==> src/rtl/flac_pkg.sv <==
// Shared FLAC fixed-predictor definitions: widths, decoder states, coefficient table.
package flac_pkg;

   localparam int unsigned DATA_W_DEF      = 16;
   localparam int unsigned ACC_W_DEF       = 20;
   localparam int unsigned MAX_FIXED_ORDER = 4;
   localparam int unsigned ORDER_W         = 3;

   typedef enum logic [1:0] {
      ST_IDLE   = 2'd0,
      ST_WARMUP = 2'd1,
      ST_RUN    = 2'd2
   } dec_state_e;

   // Binomial coefficients applied to x1 (newest) .. x4 for each fixed order.
   localparam int FIXED_COEF [0:MAX_FIXED_ORDER][0:MAX_FIXED_ORDER-1] = '{
      '{ 0,  0,  0,  0},
      '{ 1,  0,  0,  0},
      '{ 2, -1,  0,  0},
      '{ 3, -3,  1,  0},
      '{ 4, -6,  4, -1}
   };

endpackage

==> src/rtl/fixed_predictor.sv <==
// Combinational FLAC fixed predictor: (order, x1..x4) -> prediction, ACC_W wide.
module fixed_predictor
   import flac_pkg::*;
#(
   parameter int unsigned DATA_W = DATA_W_DEF,
   parameter int unsigned ACC_W  = ACC_W_DEF
) (
   input  logic        [ORDER_W-1:0] order,
   input  logic signed [DATA_W-1:0]  x1,
   input  logic signed [DATA_W-1:0]  x2,
   input  logic signed [DATA_W-1:0]  x3,
   input  logic signed [DATA_W-1:0]  x4,
   output logic signed [ACC_W-1:0]   pred
);

   logic signed [ACC_W-1:0] xe [0:MAX_FIXED_ORDER-1];

   // Constant-coefficient multiply as shift-and-add; coefficients are at most |6|.
   function automatic logic signed [ACC_W-1:0] cmul(input logic signed [ACC_W-1:0] x,
                                                    input int c);
      logic signed [ACC_W-1:0] acc;
      int mag;
      acc = '0;
      mag = (c < 0) ? -c : c;
      for (int i = 0; i < 3; i++) begin
         if (mag[i]) acc = acc + (x <<< i);
      end
      return (c < 0) ? -acc : acc;
   endfunction

   // Sign-extend history to accumulator width.
   always_comb begin
      xe[0] = ACC_W'(x1);
      xe[1] = ACC_W'(x2);
      xe[2] = ACC_W'(x3);
      xe[3] = ACC_W'(x4);
   end

   // Weighted sum of history; illegal orders predict zero.
   always_comb begin
      pred = '0;
      if (order <= ORDER_W'(MAX_FIXED_ORDER)) begin
         for (int k = 0; k < MAX_FIXED_ORDER; k++) begin
            pred = pred + cmul(xe[k], FIXED_COEF[order][k]);
         end
      end
   end

endmodule

==> src/rtl/fixed_decoder.sv <==
// FLAC fixed-predictor decoder: residuals in, 16-bit PCM out, two-cycle latency.
module fixed_decoder
   import flac_pkg::*;
#(
   parameter int unsigned DATA_W = DATA_W_DEF,
   parameter int unsigned ACC_W  = ACC_W_DEF
) (
   input  logic                      iClock,
   input  logic                      iReset,
   input  logic                      iStart,
   input  logic        [ORDER_W-1:0] iOrder,
   input  logic                      iValid,
   input  logic signed [DATA_W-1:0]  iResidual,
   output logic signed [DATA_W-1:0]  oSample,
   output logic                      oValid,
   output logic                      oOrderError
);

   logic signed [DATA_W-1:0]  res_r;
   logic                      val_r;
   logic                      start_r;
   logic        [ORDER_W-1:0] ord_r;

   dec_state_e                state;
   logic        [ORDER_W-1:0] blk_ord;
   logic        [ORDER_W-1:0] cnt;
   logic signed [DATA_W-1:0]  x1, x2, x3, x4;

   logic signed [ACC_W-1:0]   pred_c;
   logic                      ord_bad_c;
   logic        [ORDER_W-1:0] new_ord_c;
   logic        [ORDER_W-1:0] cnt_inc_c;
   logic signed [DATA_W-1:0]  run_sample_c;

   fixed_predictor #(
      .DATA_W (DATA_W),
      .ACC_W  (ACC_W)
   ) u_pred (
      .order (blk_ord),
      .x1    (x1),
      .x2    (x2),
      .x3    (x3),
      .x4    (x4),
      .pred  (pred_c)
   );

   // Start-word order legalisation, warmup count step and wrapped reconstruction.
   always_comb begin
      ord_bad_c    = (ord_r > ORDER_W'(MAX_FIXED_ORDER));
      new_ord_c    = ord_bad_c ? '0 : ord_r;
      cnt_inc_c    = ORDER_W'(cnt + ORDER_W'(1));
      run_sample_c = DATA_W'(ACC_W'(res_r) + pred_c);
   end

   // Stage 1: register the incoming word.
   always_ff @(posedge iClock or negedge iReset) begin
      if (!iReset) begin
         res_r   <= '0;
         val_r   <= 1'b0;
         start_r <= 1'b0;
         ord_r   <= '0;
      end else begin
         res_r   <= iResidual;
         val_r   <= iValid;
         start_r <= iStart;
         ord_r   <= iOrder;
      end
   end

   // Stage 2: block FSM, sample reconstruction and history update.
   always_ff @(posedge iClock or negedge iReset) begin
      if (!iReset) begin
         state       <= ST_IDLE;
         blk_ord     <= '0;
         cnt         <= '0;
         x1          <= '0;
         x2          <= '0;
         x3          <= '0;
         x4          <= '0;
         oSample     <= '0;
         oValid      <= 1'b0;
         oOrderError <= 1'b0;
      end else if (!val_r) begin
         oValid <= 1'b0;
      end else if (start_r) begin
         // First word of a new block: a warmup sample, or a residual with zero prediction.
         blk_ord     <= new_ord_c;
         oOrderError <= ord_bad_c;
         oSample     <= res_r;
         oValid      <= 1'b1;
         {x4, x3, x2, x1} <= {x3, x2, x1, res_r};
         if (new_ord_c == '0) begin
            cnt   <= '0;
            state <= ST_RUN;
         end else begin
            cnt   <= ORDER_W'(1);
            state <= (new_ord_c == ORDER_W'(1)) ? ST_RUN : ST_WARMUP;
         end
      end else begin
         unique case (state)
            ST_WARMUP: begin
               oSample <= res_r;
               oValid  <= 1'b1;
               {x4, x3, x2, x1} <= {x3, x2, x1, res_r};
               cnt     <= cnt_inc_c;
               if (cnt_inc_c == blk_ord) state <= ST_RUN;
            end
            ST_RUN: begin
               oSample <= run_sample_c;
               oValid  <= 1'b1;
               {x4, x3, x2, x1} <= {x3, x2, x1, run_sample_c};
            end
            default: begin
               oValid <= 1'b0;
            end
         endcase
      end
   end

endmodule

==> config.mk <==
export PLATFORM = asap7
export DESIGN_NAME = fixed_decoder
export DESIGN_NICKNAME = d
export VERILOG_FILES = /design/src/rtl/flac_pkg.sv /design/src/rtl/fixed_predictor.sv /design/src/rtl/fixed_decoder.sv
export SDC_FILE = /design/constraint.sdc
export NUM_CORES = 1
export LEC_CHECK = 0
export BUFFER_PORTS_ARGS = -buffer_cell BUFx2_ASAP7_75t_R
export CAP_MARGIN = 15
export CORE_MARGIN = 3
export CORE_UTILIZATION = 55
export CORNER = BC
export CTS_BUF_LIST = BUFx4_ASAP7_75t_R BUFx8_ASAP7_75t_R BUFx16f_ASAP7_75t_R
export CTS_CLUSTER_DIAMETER = 25
export DETAILED_ROUTE_END_ITERATION = 10
export PLACE_DENSITY = 0.74
export SLEW_MARGIN = 5
export SYNTH_ARGS = -nofsm -noshare
export SYNTH_HDL_FRONTEND = slang
export SYNTH_SLANG_ARGS = --single-unit
==> constraint.sdc <==
# times in ps, capacitances in fF
create_clock -name iClock -period 2160 [get_ports iClock]
set_input_delay 216 -clock iClock [delete_from_list [all_inputs] [get_ports iClock]]
set_output_delay 216 -clock iClock [all_outputs]
set_load 10 [all_outputs]
### Word level (Yosys, flattened, before mapping)

Memories as Yosys holds them, arrays and structs flattened.
Index checks and enable logic that the tools add are counted.

* add/sub/neg operators: 21
* multipliers: 0
* div/mod/pow operators: 0
* magnitude comparators: 7
* eq/ne operators: 4
* shifts and indexed selects: 0
* multiplexer cells: 55
* bitwise gates (word level): 1
* reduce and logical (&&, ||, !) cells: 11

Operators by type and width (count)
* $mux 16: 36
* $mux 128: 2
* $add 16x16->16: 12
* $lt 32x1->1 const B: 4
* $neg 16->16: 4
* $pmux 16 s2: 1
* $mux 3: 7
* $neg 3->3: 4
* $mux 2: 5
* $reduce_and 2->1: 4
* $reduce_bool 2->1: 3
* $ge 4x4->1 const B: 1
* $mux 1: 4
* $not 3->4: 1
* $add 3x1->3 const B: 1
* $eq 3x1->1 const B: 1
* $eq 3x3->1: 1
* $gt 3x3->1 const B: 1
* $le 3x3->1 const B: 1
* $logic_not 3->1: 1
* $reduce_and 3->1: 1
* $reduce_bool 3->1: 1
* $eq 2x1->1 const B: 1
* $eq 2x2->1 const B: 1
* $reduce_or 2->1: 1

* register bits after elaboration: 95
* bits in latches: 0
* RAM bits: 0
* bits in read-only memories: 1024
* input port bits: 23
* logic and storage cells: 113
* memories: 1

Memory list
* (no name shown): words 8, width 128, rd ports 1, clocked after memory_dff 0, write ports 0, RTL line fixed_predictor.sv:44 `pred = pred + cmul(xe[k], FIXED_COEF[order][k]);`

### Longest topological paths before layout

Gate-level depths: netlist of the first run.

* word-level depth: 23
* mapped depth: 42
* mapped depth without buffers: 39

### Cells and area by module

A second synthesis of the first run with hierarchy kept.

* cells, all modules: 1672
* area, all modules: 203.551 um^2

Modules (own cells, without submodules)
* fixed_predictor: times used 1, cells each 1139, area each 127.269 um^2
* fixed_decoder: times used 1, cells each 533, area each 76.283 um^2

### Least setup slack after synthesis of the first run

OpenSTA, ideal clock, no wires.

* path kind: flip-flop to flip-flop
* start point: register blk_ord[0]
* end point: register x1[15]
* library setup time: 14.9 ps
* arrival time: 897.7 ps
* required time: 2145.1 ps
* path slack: 1247.4 ps
* cell stages (with the launch flop): 40
* path buffers: 5
* cells stage by stage: DFFASRHQNx1 > INVx2 > OR3x1 > BUFx3 > BUFx2 > BUFx2 > BUFx2 > BUFx2 > OA22x2 > FAx1 > INVx1 > FAx1 > INVx1 > FAx1 > INVx1 > AND2x2 > OR3x1 > XNOR2x2 > [... 4 more ...] > XNOR2x2 > FAx1 > INVx1 > FAx1 > INVx1 > FAx1 > MAJx2 > MAJx2 > FAx1 > INVx1 > MAJx2 > MAJx2 > XNOR2x2 > XNOR2x2 > XNOR2x2 > XNOR2x1 > AO21x1 > AND4x2

* longest elaborated chain between the ends: 23
* elaborated cells on any way between the ends: 65
* those cells by class: add/sub: 20; order compare: 6; mux: 37; bitwise: 1; memory: 1

Ends and longest elaborated chain
* from (decl): RTL line fixed_decoder.sv:25 `logic [ORDER_W-1:0] blk_ord;`
* from (signal assigned): RTL line fixed_decoder.sv:87 `blk_ord <= new_ord_c;`
* $not 3->4 (implied by the code): RTL line fixed_predictor.sv:44
* $mem_v2 8x128 / $ge 4x4->1 (equally long branches)
* $mux 128 (implied by the code) (2 in series): RTL line fixed_predictor.sv:44
* $lt 32x1->1 / $neg 3->3 (equally long branches): RTL line fixed_predictor.sv:24, fixed_predictor.sv:28
* $mux 3: RTL line fixed_predictor.sv:24 `mag = (c < 0) ? -c : c;`
* $mux 16: RTL line fixed_predictor.sv:26 `if (mag[i]) acc = acc + (x <<< i);`
* $mux 16: RTL line fixed_predictor.sv:42 `if (order <= ORDER_W'(MAX_FIXED_ORDER)) begin`
* $add 16x16->16: RTL line fixed_predictor.sv:26
* [... 4 more ...]
* $mux 16: RTL line fixed_predictor.sv:42
* $neg 16->16: RTL line fixed_predictor.sv:28 `return (c < 0) ? -acc : acc;`
* $mux 16: RTL line fixed_predictor.sv:28
* $add 16x16->16 (3 in series): RTL line fixed_predictor.sv:44
* $mux 16 (*): RTL line fixed_predictor.sv:42
* $add 16x16->16 (*): RTL line fixed_decoder.sv:52 `run_sample_c = DATA_W'(ACC_W'(res_r) + pred_c);`
* $pmux 16 s2 (*): RTL line fixed_decoder.sv:100 `unique case (state)`
* $mux 16 (*): RTL line fixed_decoder.sv:85 `end else if (start_r) begin`
* to (signal assigned): RTL line fixed_decoder.sv:91 `{x4, x3, x2, x1} <= {x3, x2, x1, res_r};`
* to (signal assigned): RTL line fixed_decoder.sv:104 `{x4, x3, x2, x1} <= {x3, x2, x1, res_r};`
* to (signal assigned): RTL line fixed_decoder.sv:111 `{x4, x3, x2, x1} <= {x3, x2, x1, run_sample_c};`
* to (decl): RTL line fixed_decoder.sv:27 `logic signed [DATA_W-1:0] x1, x2, x3, x4;`

Every way passes the cells marked *; elsewhere a longest branch is shown, timed or not. The select of a mux whose other input is x is not followed.
A chain may end at the register's enable or synchronous reset.

### Final worst setup path of the first run

* start point: register blk_ord[2]
* end point: register x1[15]

The elaborated chain is that of the path after synthesis.

==> metrics.md, run 1 <==
| Metric | Value |
|---|---|
| Number of search-and-repair iterations in the first detailed-routing pass | `4` |
| Run status | `finished, final reports clean` |
| Setup clock skew after layout | `5.079 ps` |
| Worst flop-to-flop path endpoint | `x1[15]` |
| Slowest cell delay on critical path | `98 ps` |
| Top cells by instance count after synthesis | `INVx1, NAND2x1, OA21x2, AO21x1, DFFASRHQNx1` |
| Multi-input gate area in the final layout | `109.0 sq um` |
| Flip-flop and latch count after synthesis | `between 90 and 100` |
| Number of violations reported at the end of detailed-routing iteration 0 | `390` |
| Slew of the pin with the lowest slew margin | `256.2 ps` |
| Cell with the largest stage delay on the worst path | `OR3x1` |
| Layout fillers | `between 1500 and 2000` |
| Largest net degree at the start of global routing | `75` |
| Relative contribution of the clock network to total power | `4.8%` |
| Hold_sp | `x4[6]` |
| Number of placement rows | `61` |
| Setup TNS | `0 ps` |
| Vias after detailed routing | `11761` |
| Antenna violation net count after detailed routing | `0` |
| Number of sinks driven by the clock tree | `95` |
| Power spent charging and discharging nets | `0.3782 mW` |
| P_int | `0.4296 mW` |
| Data required time of the worst path | `~2200 ps` |
| Total wirelength of the detailed-routed design | `~3400 um` |
| Worst setup EP type | `register` |
| Minimum hold slack | `44.49 ps` |
| Fraction of the mapped netlist area in compound gates | `approximately a quarter` |
| Fraction of power consumed by combinational cells | `77.1%` |
| Dominant cell by count in the synthesized netlist | `INVx1` |
| Die boundary height | `22.95 um` |
| VDD IR-drop max | `~2.1 mV` |
| Cell variety after synth | `47` |
| Count of final hold-check violations | `0` |
| Core area | `278.4 sq um` |
| Min Clock Period, post-route | `982.7 ps` |
| Largest driver fanout on the critical path | `39` |
| Arrival time of the worst setup path | `roughly 1000 ps` |
| Synth Cell Area | `between 150 and 200 sq um` |
| Number of clock buffers inserted by TritonCTS | `9` |
| Last weighted congestion value of the routability-driven placer | `0.5949` |
| Detailed-route wire length per cell | `about 2.3 um` |
| Number of hold buffers added after cts | `0` |
| Proportion of power drawn by flip-flops and latches | `18.1%` |
| Leading cell types by total area after synthesis | `DFFASRHQNx1, XNOR2x2, FAx1` |
| Sequential cell area | `about 36 sq um` |
| Proportion of synthesized flip-flops having asynchronous set or reset | `100.0%` |
| Number of warnings issued by yosys | `1` |
| Average vias per placed instance | `8.111` |
| Vias in the first global route | `10273` |
| M4 wirelength from detailed routing | `486 um` |
| Final max-slew violation count | `0` |
| Total overflow reported by the global router | `0` |
| Overall die area | `526.5 sq um` |
| Rel. slew slack | `19.94%` |
| Clock transition at the registers of the reported paths | `between 20 and 30 ps` |
| Total routed wire length on the M2 layer | `around 1200 um` |
| Sink of the worst hold path | `x4[6]` |
| Number of non-filler instances in the completed layout | `1450` |
| # nets final | `1397` |
| Switching share of total power | `46.81%` |
| Simple-gate portion of the synthesized area | `24.16%` |
| Worst setup path category | `reg -> reg` |
| Adder-cell share of the synthesized area | `10.16%` |
| Quantity of I/O buffers inserted on ports | `40` |
| Final period utilization | `45.50%` |
| Drt drc | `0` |
| Xor and xnor area share after synthesis | `9.056%` |
| Cell with the most instances on the worst path | `FAx1` |
| Root buf cell | `BUFx4` |
| Maximum capacitance violations | `0` |
| Detail Route M3 WL | `between 1500 and 2000 um` |
| Proportion of layout cells with a drive suffix above 1 | `between 30% and 40%` |
| Syn avg cell area | `0.1246 sq um` |
| Flop2flop setup slack | `1177 ps` |
| Timing-limited maximum frequency | `1018 MHz` |
| Area share of the largest cell type after synthesis | `22.80%` |
| Min-delay worst type | `reg -> reg` |
| Total Routing Usage GR | `7.495%` |
| Cells after DPL | `roughly 1400` |
| CP startpoint kind | `register` |
| Synthesized instance count | `1268` |
| Number of ports placed on the die boundary | `41` |
| R2R Path Start | `blk_ord[2]` |
| Number of antenna repair diodes | `0` |
| Half-perimeter wire length after detailed placement | `2507 um` |
| Most used flip-flop cell after synthesis | `DFFASRHQNx1` |
| Setup repair after global routing missed its margin | `no` |
| H-tree depth | `3` |
| Number of setup buffers added after CTS | `0` |
| TritonCTS clock tree | `built` |
| Maximum clock path buffer count | `2` |
| Combinational family with the most area after synthesis | `compound AO/OA/AOI/OAI gates` |
| Cell type contributing the most total cell area after synthesis | `DFFASRHQNx1` |
| Static leakage | `approximately 100 nW` |
| Clock network latency to the later pin of the worst-skew pair | `53 ps` |
| Power per standard cell area | `4942 nW/um^2` |
| Global-route wire length before repair | `5257 um` |
| Number of cells on the worst reg-to-reg path | `37` |
| Initial cell density of the core | `56.74%` |
| Count of instances resized after the clock tree is built | `0` |
| Layout Area Growth over Synthesis | `3.499%` |
| Horizontal die dimension | `roughly 23 um` |
| Share of the yosys chip area belonging to registers | `between 20% and 30%` |
| Final count of negative-setup-slack endpoints | `0` |
| Hold Path Cell Cnt | `1` |
cell usage in the layout, fill, tap and decap left out, drive strengths merged, types with 4 or more instances in the layout:
| master | instances |
|---|---|
| OR3 | 71 |
| OA211 | 32 |
| MAJ | 43 |
| AO31 | 7 |
| BUF | 55 |
| XOR2 | 19 |
| AO21 | 101 |
| XNOR2 | 70 |
| AO32 | 17 |
| OR2 | 37 |
| NAND3 | 6 |
| NAND2 | 116 |
| AND3 | 47 |
| OA31 | 5 |
| AND4 | 15 |
| FA | 51 |
| OR5 | 6 |
| NOR3 | 4 |
| NOR2 | 28 |
| OA22 | 9 |
| TIEHI | 95 |
| OR4 | 28 |
| AOI211 | 7 |
| AO211 | 6 |
| INV | 129 |
| OA21 | 102 |
| AO221 | 9 |
| AND2 | 52 |
| AOI21 | 26 |
| OAI21 | 17 |
| AND5 | 5 |
| AO22 | 4 |
| DFFASRHQN | 95 |
per-stage QoR:
step | setup slack, ps | utilization, % | power (mW) | area, sq um
3_5_place_dp | 1187 | 58.08 | 0.7655 | 161.7
2_1_floorplan | 1247 | - | 0.7226 | 162.1
5_1_grt | 1154 | 58.72 | 0.8344 | 163.5
3_3_place_gp | 1194 | 58.08 | 0.7629 | 161.7
6_report | 1177 | 58.72 | 0.8079 | 163.5
4_1_cts | 1182 | 58.72 | 0.8062 | 163.5
layout make-up:
cell class	count	share of cell area (%)
tie	95	2.542
multi-input combinational	953	66.71
clock buffer	9	0.5619
tap	122	2.176
sequential	95	22.03
inverter	123	3.345
clock inverter	7	0.5351
timing repair buffer	46	2.105
routing by layer:
layer	up-vias	GRT usage (%)	part of all wire, %
M1	4291	-	-
M2	6601	17.54	36
M3	817	14.69	48
M4	52	3.080	14
M5	0	1.138	1.3
M6	0	0	0
M7	-	0	0
state kept, by name, summed over array words and instances (netlist names):
name,cells
x3,16
blk_ord,3
x1,16
oValid,1
start_r,1
oOrderError,1
res_r,16
state,2
x2,16
x4,16
ord_r,3
val_r,1
cnt,3
worst max path at each step:
stage	from	endpoint	slack (ps)	depth (start not counted)
detailed placement	blk_ord[2]	x1[15]	1187	37
global route	blk_ord[2]	x1[15]	1154	37
finish	blk_ord[2]	x1[15]	1177	37
global placement	blk_ord[2]	x1[15]	1194	37
floorplan	blk_ord[0]	x1[15]	1247	39
CTS	blk_ord[2]	x1[15]	1182	37
power groups by stage:
stage                     sequential, mW  clock, mW  combinational (mW)
after floorplan                    0.111          0               0.612
after detailed placement           0.148          0               0.618
after global routing               0.149     0.0413               0.644
after global placement             0.147          0               0.616
after CTS                          0.146     0.0394               0.621
final                              0.146     0.0389               0.623
worst max-delay path: cells and delay by family (launching register included):
kind	cells	cell delay [ps]
simple gates	6	190
xor+xnor	7	171
buf+inv	8	139
fa+ha+maj	13	333
flops	1	48
compound gates	3	74
logic make-up (layout without fill, tap and decap cells):
kind of cell               count (synthesis)  in the layout
xor gates and xnor gates                  89             89
other                                      1             95
adders and majority gates                 94             94
and+or+nand+nor                          415            415
DFF                                       95             95
buffers and inverters                    219            185
AOI/OAI and AO/OA                        355            355
Power figures use the tool's default switching activity.
==> run 2, diff against run 1 <==
Clock period 2160 ps to 940 ps, I/O delays scaled along.
==> metrics.md, run 2 (synthesis results as in run 1) <==
| Metric | Value |
|---|---|
| Run status | `finished, final reports clean (unchanged)` |
| Power Total | `1.868 mW (was 0.8079 mW)` |
| Half-perimeter wire length after detailed placement | `2565 um (was 2507 um)` |
| Number of violations reported at the end of detailed-routing iteration 0 | `294 (was 390)` |
| Worst setup timing slack at the placement stage | `36.15 ps (was 1187 ps)` |
| Data required time of the worst path | `981 ps (was 2200 ps)` |
| Average vias per placed instance | `8.031 (was 8.111)` |
| Number of sinks driven by the clock tree | `95 (unchanged)` |
| Highest-count cells in the layout ignoring fill and taps | `INVx1, NAND2x1, OA21x2, AO21x1 (unchanged)` |
| Number of placement rows | `61 (unchanged)` |
| Setup TNS | `0 ps (unchanged)` |
| Maximum capacitance violations | `0 (unchanged)` |
| Final period utilization | `96.52% (was 45.50%)` |
| Commonest non-fill, non-tap cell in the layout | `INVx1 (unchanged)` |
| Maximum clock path buffer count | `2 (unchanged)` |
| Hold_sp | `iResidual[12] (was x4[6])` |
| Core area | `278.4 sq um (unchanged)` |
| Finished Core Util | `59.26% (was 58.72%)` |
| Worst setup EP type | `register (unchanged)` |
| Layout fillers | `1522 (was 1542)` |
| Initial cell density of the core | `56.74% (unchanged)` |
| Arrival time of the worst setup path | `949 ps (was 1022 ps)` |
| Total wirelength of the detailed-routed design | `3420 um (was 3386 um)` |
| Largest driver fanout on the critical path | `28 (was 39)` |
| Setup crit start | `blk_ord[2] (unchanged)` |
| Largest net degree at the start of global routing | `75 (unchanged)` |
| Overall die area | `526.5 sq um (unchanged)` |
| Final max-slew violation count | `0 (unchanged)` |
| Total Routing Usage GR | `7.611% (was 7.495%)` |
| Worst setup margin | `32.73 ps (was 1177 ps)` |
| Die boundary height | `22.95 um (unchanged)` |
| Buffers plus inverters on the worst setup path | `9 (was 8)` |
| Vias in the first global route | `10313 (was 10273)` |
| Antenna violation net count after detailed routing | `0 (unchanged)` |
| Total overflow reported by the global router | `0 (unchanged)` |
| Count of final hold-check violations | `0 (unchanged)` |
| R2R Path Start | `blk_ord[2] (unchanged)` |
| Min Clock Period, post-route | `907.3 ps (was 982.7 ps)` |
| Cells after DPL | `1442 (was 1434)` |
| TritonCTS clock tree | `built (unchanged)` |
| Number of non-filler instances in the completed layout | `1458 (was 1450)` |
| Power per standard cell area | `11320 nW/um^2 (was 4942 nW/um^2)` |
| H-tree depth | `3 (unchanged)` |
| Clock transition at the registers of the reported paths | `28 ps (was 26 ps)` |
| Clock network latency to the later pin of the worst-skew pair | `54 ps (was 53 ps)` |
| Number of ports placed on the die boundary | `41 (unchanged)` |
| Detail Route M3 WL | `1675 um (was 1623 um)` |
| Global-route wire length before repair | `5335 um (was 5257 um)` |
| Vias after detailed routing | `11709 (was 11761)` |
| Proportion of layout cells with a drive suffix above 1 | `35.18% (was 34.79%)` |
| Setup clock skew after layout | `4.971 ps (was 5.079 ps)` |
| Number of antenna repair diodes | `0 (unchanged)` |
| Number of clock buffers inserted by TritonCTS | `9 (unchanged)` |
| Number of hold buffers added after cts | `0 (unchanged)` |
| Static leakage | `101.7 nW (was 100.6 nW)` |
| Layout Area Growth over Synthesis | `4.450% (was 3.499%)` |
| Cell with the largest stage delay on the worst path | `FAx1 (was OR3x1)` |
| Worst setup path category | `reg -> reg (unchanged)` |
| Slew of the pin with the lowest slew margin | `195.4 ps (was 256.2 ps)` |
| Count of instances resized after the clock tree is built | `0 (unchanged)` |
| Last weighted congestion value of the routability-driven placer | `0.5746 (was 0.5949)` |
| Quantity of I/O buffers inserted on ports | `40 (unchanged)` |
| Min-delay worst type | `in -> reg (was reg -> reg)` |
| Drt drc | `0 (unchanged)` |
| Timing-limited maximum frequency | `1102 MHz (was 1018 MHz)` |
| Cell with the most instances on the worst path | `FAx1 (unchanged)` |
| M4 wirelength from detailed routing | `487 um (was 486 um)` |
| Slowest cell delay on critical path | `54 ps (was 98 ps)` |
| # nets final | `1405 (was 1397)` |
| Setup repair after global routing missed its margin | `no (unchanged)` |
| VDD IR-drop max | `4.969 mV (was 2.103 mV)` |
| Detailed-route wire length per cell | `2.346 um (was 2.335 um)` |
| Rel. slew slack | `38.92% (was 19.94%)` |
| Root buf cell | `BUFx4 (unchanged)` |
| Number of setup buffers added after CTS | `0 (unchanged)` |
| CP startpoint kind | `register (unchanged)` |
| Final count of negative-setup-slack endpoints | `0 (unchanged)` |
| Horizontal die dimension | `22.95 um (unchanged)` |
| Crit path max-delay family | `adder cells (unchanged)` |
| Total routed wire length on the M2 layer | `1221 um (was 1231 um)` |
| Number of search-and-repair iterations in the first detailed-routing pass | `4 (unchanged)` |
==> run 2: changes by cell type in the layout (fill, tap and decap cells not counted) <==
cell and change:
BUFx3 +7, CKINVDCx5p33 +1, INVx5 +1, INVx4 -3, CKINVDCx8 +2, INVx2 -1
BUFx6f +1
==> run 2: worst paths after layout <==
| path | slack (ps) | to | cells after the start |
|---|---|---|---|
| min in group asynchronous | 62 | x3[5] | 1 |
| worst max register to register | 33 | x1[15] | 38 |
| worst min-delay path | 35 | res_r[12] | 1 |
| worst min register to register | 45 | x4[6] | 1 |
| worst max-delay path | 33 | x1[15] | 38 |
| max in group asynchronous | 758 | x1[9] | 2 |
==> run 2: through the flow <==
stage	hold WS (ps)	cell area (sq um)
2_1_floorplan	41.33	162.1
3_3_place_gp	43.22	162.4
3_5_place_dp	43.49	162.4
4_1_cts	34.06	165.0
5_1_grt	30.52	165.0
6_report	34.82	165.0
==> run 2: worst reg2reg max path, delay by kind of cell (launching register included) <==
kind | cells | stage delay [ps]
AOI/OAI and AO/OA | 2 | 33
DFF | 1 | 48
adders and majority gates | 16 | 440
xor gates and xnor gates | 6 | 130
and+or+nand+nor | 5 | 96
buffers and inverters | 9 | 149
==> run 2: per-layer routing <==
layer / global-route usage (%) / part of all wire (%) / vias to the layer above
M4: 2.825 / 14 / 46
M2: 18.05 / 36 / 6554
M7: 0 / 0 / -
M1: - / - / 4307
M3: 15.08 / 49 / 800
M6: 0 / 0.029 / 0
M5: 0.9505 / 0.99 / 2
==> run 2: final cells by class <==
type | instances | area (sq um) | share of cell area (%)
sequential | 95 | 36.01 | 21.83
multi-input combinational | 953 | 109.0 | 66.10
clock inverter | 7 | 1.618 | 0.9810
timing repair buffer | 54 | 4.199 | 2.545
tap | 122 | 3.558 | 2.156
tie | 95 | 4.155 | 2.519
clock buffer | 9 | 0.9185 | 0.5568
inverter | 123 | 5.468 | 3.314
==> run 2: power breakdown <==
group,switching (mW),internal (mW)
Sequential,0.124,0.209
Clock,0.0657,0.0312
Combinational,0.688,0.751
==> run 3, diff against run 2 <==
Settings changed: SYNTH_HIERARCHICAL from default to 1, SYNTH_MINIMUM_KEEP_SIZE from default to 0.
==> metrics.md, run 3 <==
| Metric | Value |
|---|---|
| Die boundary height | `24.77 um (was 22.95 um)` |
| Run status | `finished, final reports clean (unchanged)` |
| Min-delay worst type | `in -> reg (unchanged)` |
| # nets final | `1704 (was 1405)` |
| Antenna violation net count after detailed routing | `0 (unchanged)` |
| Worst flop-to-flop path endpoint | `x1[15] (unchanged)` |
| Worst setup EP type | `register (unchanged)` |
| Detail Route M3 WL | `2206 um (was 1675 um)` |
| Layout fillers | `1849 (was 1522)` |
| Maximum capacitance violations | `0 (unchanged)` |
| Final count of negative-setup-slack endpoints | `0 (unchanged)` |
| Clock transition at the registers of the reported paths | `26 ps (was 28 ps)` |
| Layout Area Growth over Synthesis | `3.286% (was 4.450%)` |
| R2R Path Start | `blk_ord[1] (was blk_ord[2])` |
| Rel. slew slack | `38.48% (was 38.92%)` |
| Buffers plus inverters on the worst setup path | `4 (was 9)` |
| Number of clock buffers inserted by TritonCTS | `9 (unchanged)` |
| Vias in the first global route | `13357 (was 10313)` |
| Hold Path Cell Cnt | `1 (unchanged)` |
| Global-route wire length before repair | `6729 um (was 5335 um)` |
| Drt drc | `0 (unchanged)` |
| Average vias per placed instance | `8.519 (was 8.031)` |
| Number of setup buffers added after CTS | `0 (unchanged)` |
| Flop2flop setup slack | `47 ps (was 33 ps)` |
| Sequential cell area | `36.01 sq um (unchanged)` |
| Data required time of the worst path | `989 ps (was 981 ps)` |
| Count of instances resized after the clock tree is built | `0 (unchanged)` |
| Slowest cell delay on critical path | `83 ps (was 54 ps)` |
| Slew of the pin with the lowest slew margin | `196.9 ps (was 195.4 ps)` |
| Syn avg cell area | `0.1218 sq um (was 0.1246 sq um)` |
| Number of placement rows | `68 (was 61)` |
| Cell with the largest stage delay on the worst path | `FAx1 (unchanged)` |
| Maximum clock path buffer count | `2 (unchanged)` |
| Last weighted congestion value of the routability-driven placer | `0.5961 (was 0.5746)` |
| Number of warnings issued by yosys | `33 (was 1)` |
| Setup repair after global routing missed its margin | `no (unchanged)` |
| Synthesized instance count | `1592 (was 1268)` |
| TritonCTS clock tree | `built (unchanged)` |
| Largest net degree at the start of global routing | `66 (was 75)` |
| Quantity of I/O buffers inserted on ports | `40 (unchanged)` |
| Synth Cell Area | `193.9 sq um (was 157.9 sq um)` |
| Hold_sp | `iOrder[0] (was iResidual[12])` |
| Worst setup path category | `reg -> reg (unchanged)` |
| Min Clock Period, post-route | `892.8 ps (was 907.3 ps)` |
| Half-perimeter wire length after detailed placement | `3192 um (was 2565 um)` |
| Count of final hold-check violations | `0 (unchanged)` |
| Clock network latency to the later pin of the worst-skew pair | `53 ps (was 54 ps)` |
| Total Routing Usage GR | `8.119% (was 7.611%)` |
| Detailed-route wire length per cell | `2.401 um (was 2.346 um)` |
| Setup TNS | `0 ps (unchanged)` |
| H-tree depth | `3 (unchanged)` |
| Crit path max-delay family | `compound AO/OA/AOI/OAI gates (was adder cells)` |
| Arrival time of the worst setup path | `941 ps (was 949 ps)` |
| Finished Core Util | `58.20% (was 59.26%)` |
| Root buf cell | `BUFx4 (unchanged)` |
| Timing-limited maximum frequency | `1120 MHz (was 1102 MHz)` |
| Total overflow reported by the global router | `0 (unchanged)` |
| Sink of the worst hold path | `ord_r[0] (was res_r[12])` |
| Commonest non-fill, non-tap cell in the layout | `INVx1 (unchanged)` |
| Path length in cells of the critical path | `33 (was 38)` |
| CP startpoint kind | `register (unchanged)` |
| Number of antenna repair diodes | `0 (unchanged)` |
| Final max-slew violation count | `0 (unchanged)` |
| Highest-count cells in the layout ignoring fill and taps | `INVx1, OA21x2, AO21x1, NAND2x1, AND2x2 (was INVx1, NAND2x1, OA21x2, AO21x1)` |
| Total routed wire length on the M2 layer | `1544 um (was 1221 um)` |
| Initial cell density of the core | `56.35% (was 56.74%)` |
| Number of cells on the worst reg-to-reg path | `33 (was 38)` |
| Final period utilization | `94.98% (was 96.52%)` |
| Setup clock skew after layout | `4.696 ps (was 4.971 ps)` |
| Horizontal die dimension | `24.77 um (was 22.95 um)` |
| Number of ports placed on the die boundary | `41 (unchanged)` |
| Overall die area | `613.8 sq um (was 526.5 sq um)` |
| DR top layer | `M5 (was M6)` |
| Number of violations reported at the end of detailed-routing iteration 0 | `417 (was 294)` |
| Core area | `344.0 sq um (was 278.4 sq um)` |
| Vias after detailed routing | `15206 (was 11709)` |
| Largest driver fanout on the critical path | `37 (was 28)` |
| M4 wirelength from detailed routing | `456 um (was 487 um)` |
| Proportion of layout cells with a drive suffix above 1 | `36.08% (was 35.18%)` |
| Total wirelength of the detailed-routed design | `4285 um (was 3420 um)` |
| Number of hold buffers added after cts | `0 (unchanged)` |
| Multi-input gate area in the final layout | `140.6 sq um (was 109.0 sq um)` |
| Number of sinks driven by the clock tree | `95 (unchanged)` |
| Number of search-and-repair iterations in the first detailed-routing pass | `4 (unchanged)` |
-- run 3: changes by cell type in the layout (fill, tap and decap cells not counted), moves of 12 or more --
cell	before	now
AO32x1	17	34
OA21x2	102	114
AND2x2	50	104
AO221x1	9	24
INVx1	117	172
AND4x1	13	37
FAx1	51	37
AND3x1	45	83
XOR2x2	19	31
-- run 3: metrics by stage --
stage | setup WS [ps] | instance area (sq um) | hold slack [ps] | cells
2_1_floorplan | 9.234 | 198.0 | 40.46 | 1686
3_3_place_gp | 63.43 | 198.0 | 44.02 | 1768
3_5_place_dp | 52.84 | 198.3 | 44.46 | 1769
4_1_cts | 48.98 | 200.2 | 35.50 | 1785
5_1_grt | 17.09 | 200.2 | 34.00 | 1785
6_report | 47.21 | 200.2 | 37.10 | 1785
-- run 3: final cells by class --
cell class	instances	area share (%)
multi-input cells	1198	70.24
flip-flops and latches	95	17.99
inverters	179	3.983
repair buffers	66	2.767
tie cells	95	2.075
well taps	136	1.981
clock buffers	11	0.6335
clock inverters	5	0.3350
-- run 3: how the worst max path moves through the flow --
stage          startpoint  slack, ps     end
4_1_cts        blk_ord[1]         49  x1[15]
2_1_floorplan  blk_ord[1]          9  x1[15]
5_1_grt        blk_ord[1]         17  x1[15]
3_5_place_dp   blk_ord[1]         53  x1[15]
3_3_place_gp   blk_ord[1]         63  x1[15]
6_report       blk_ord[1]         47  x1[15]
-- run 3: metal layers --
layer,vias up,global-route usage [%]
M3,998,17.18
M6,0,0
M7,-,0
M2,8530,18.55
M4,72,1.993
M1,5606,-
M5,0,1.280
Power of run 3 is left out: the tool's default activity adds up to more than one toggle a clock period on the data nets, which glitch-free logic cannot reach.
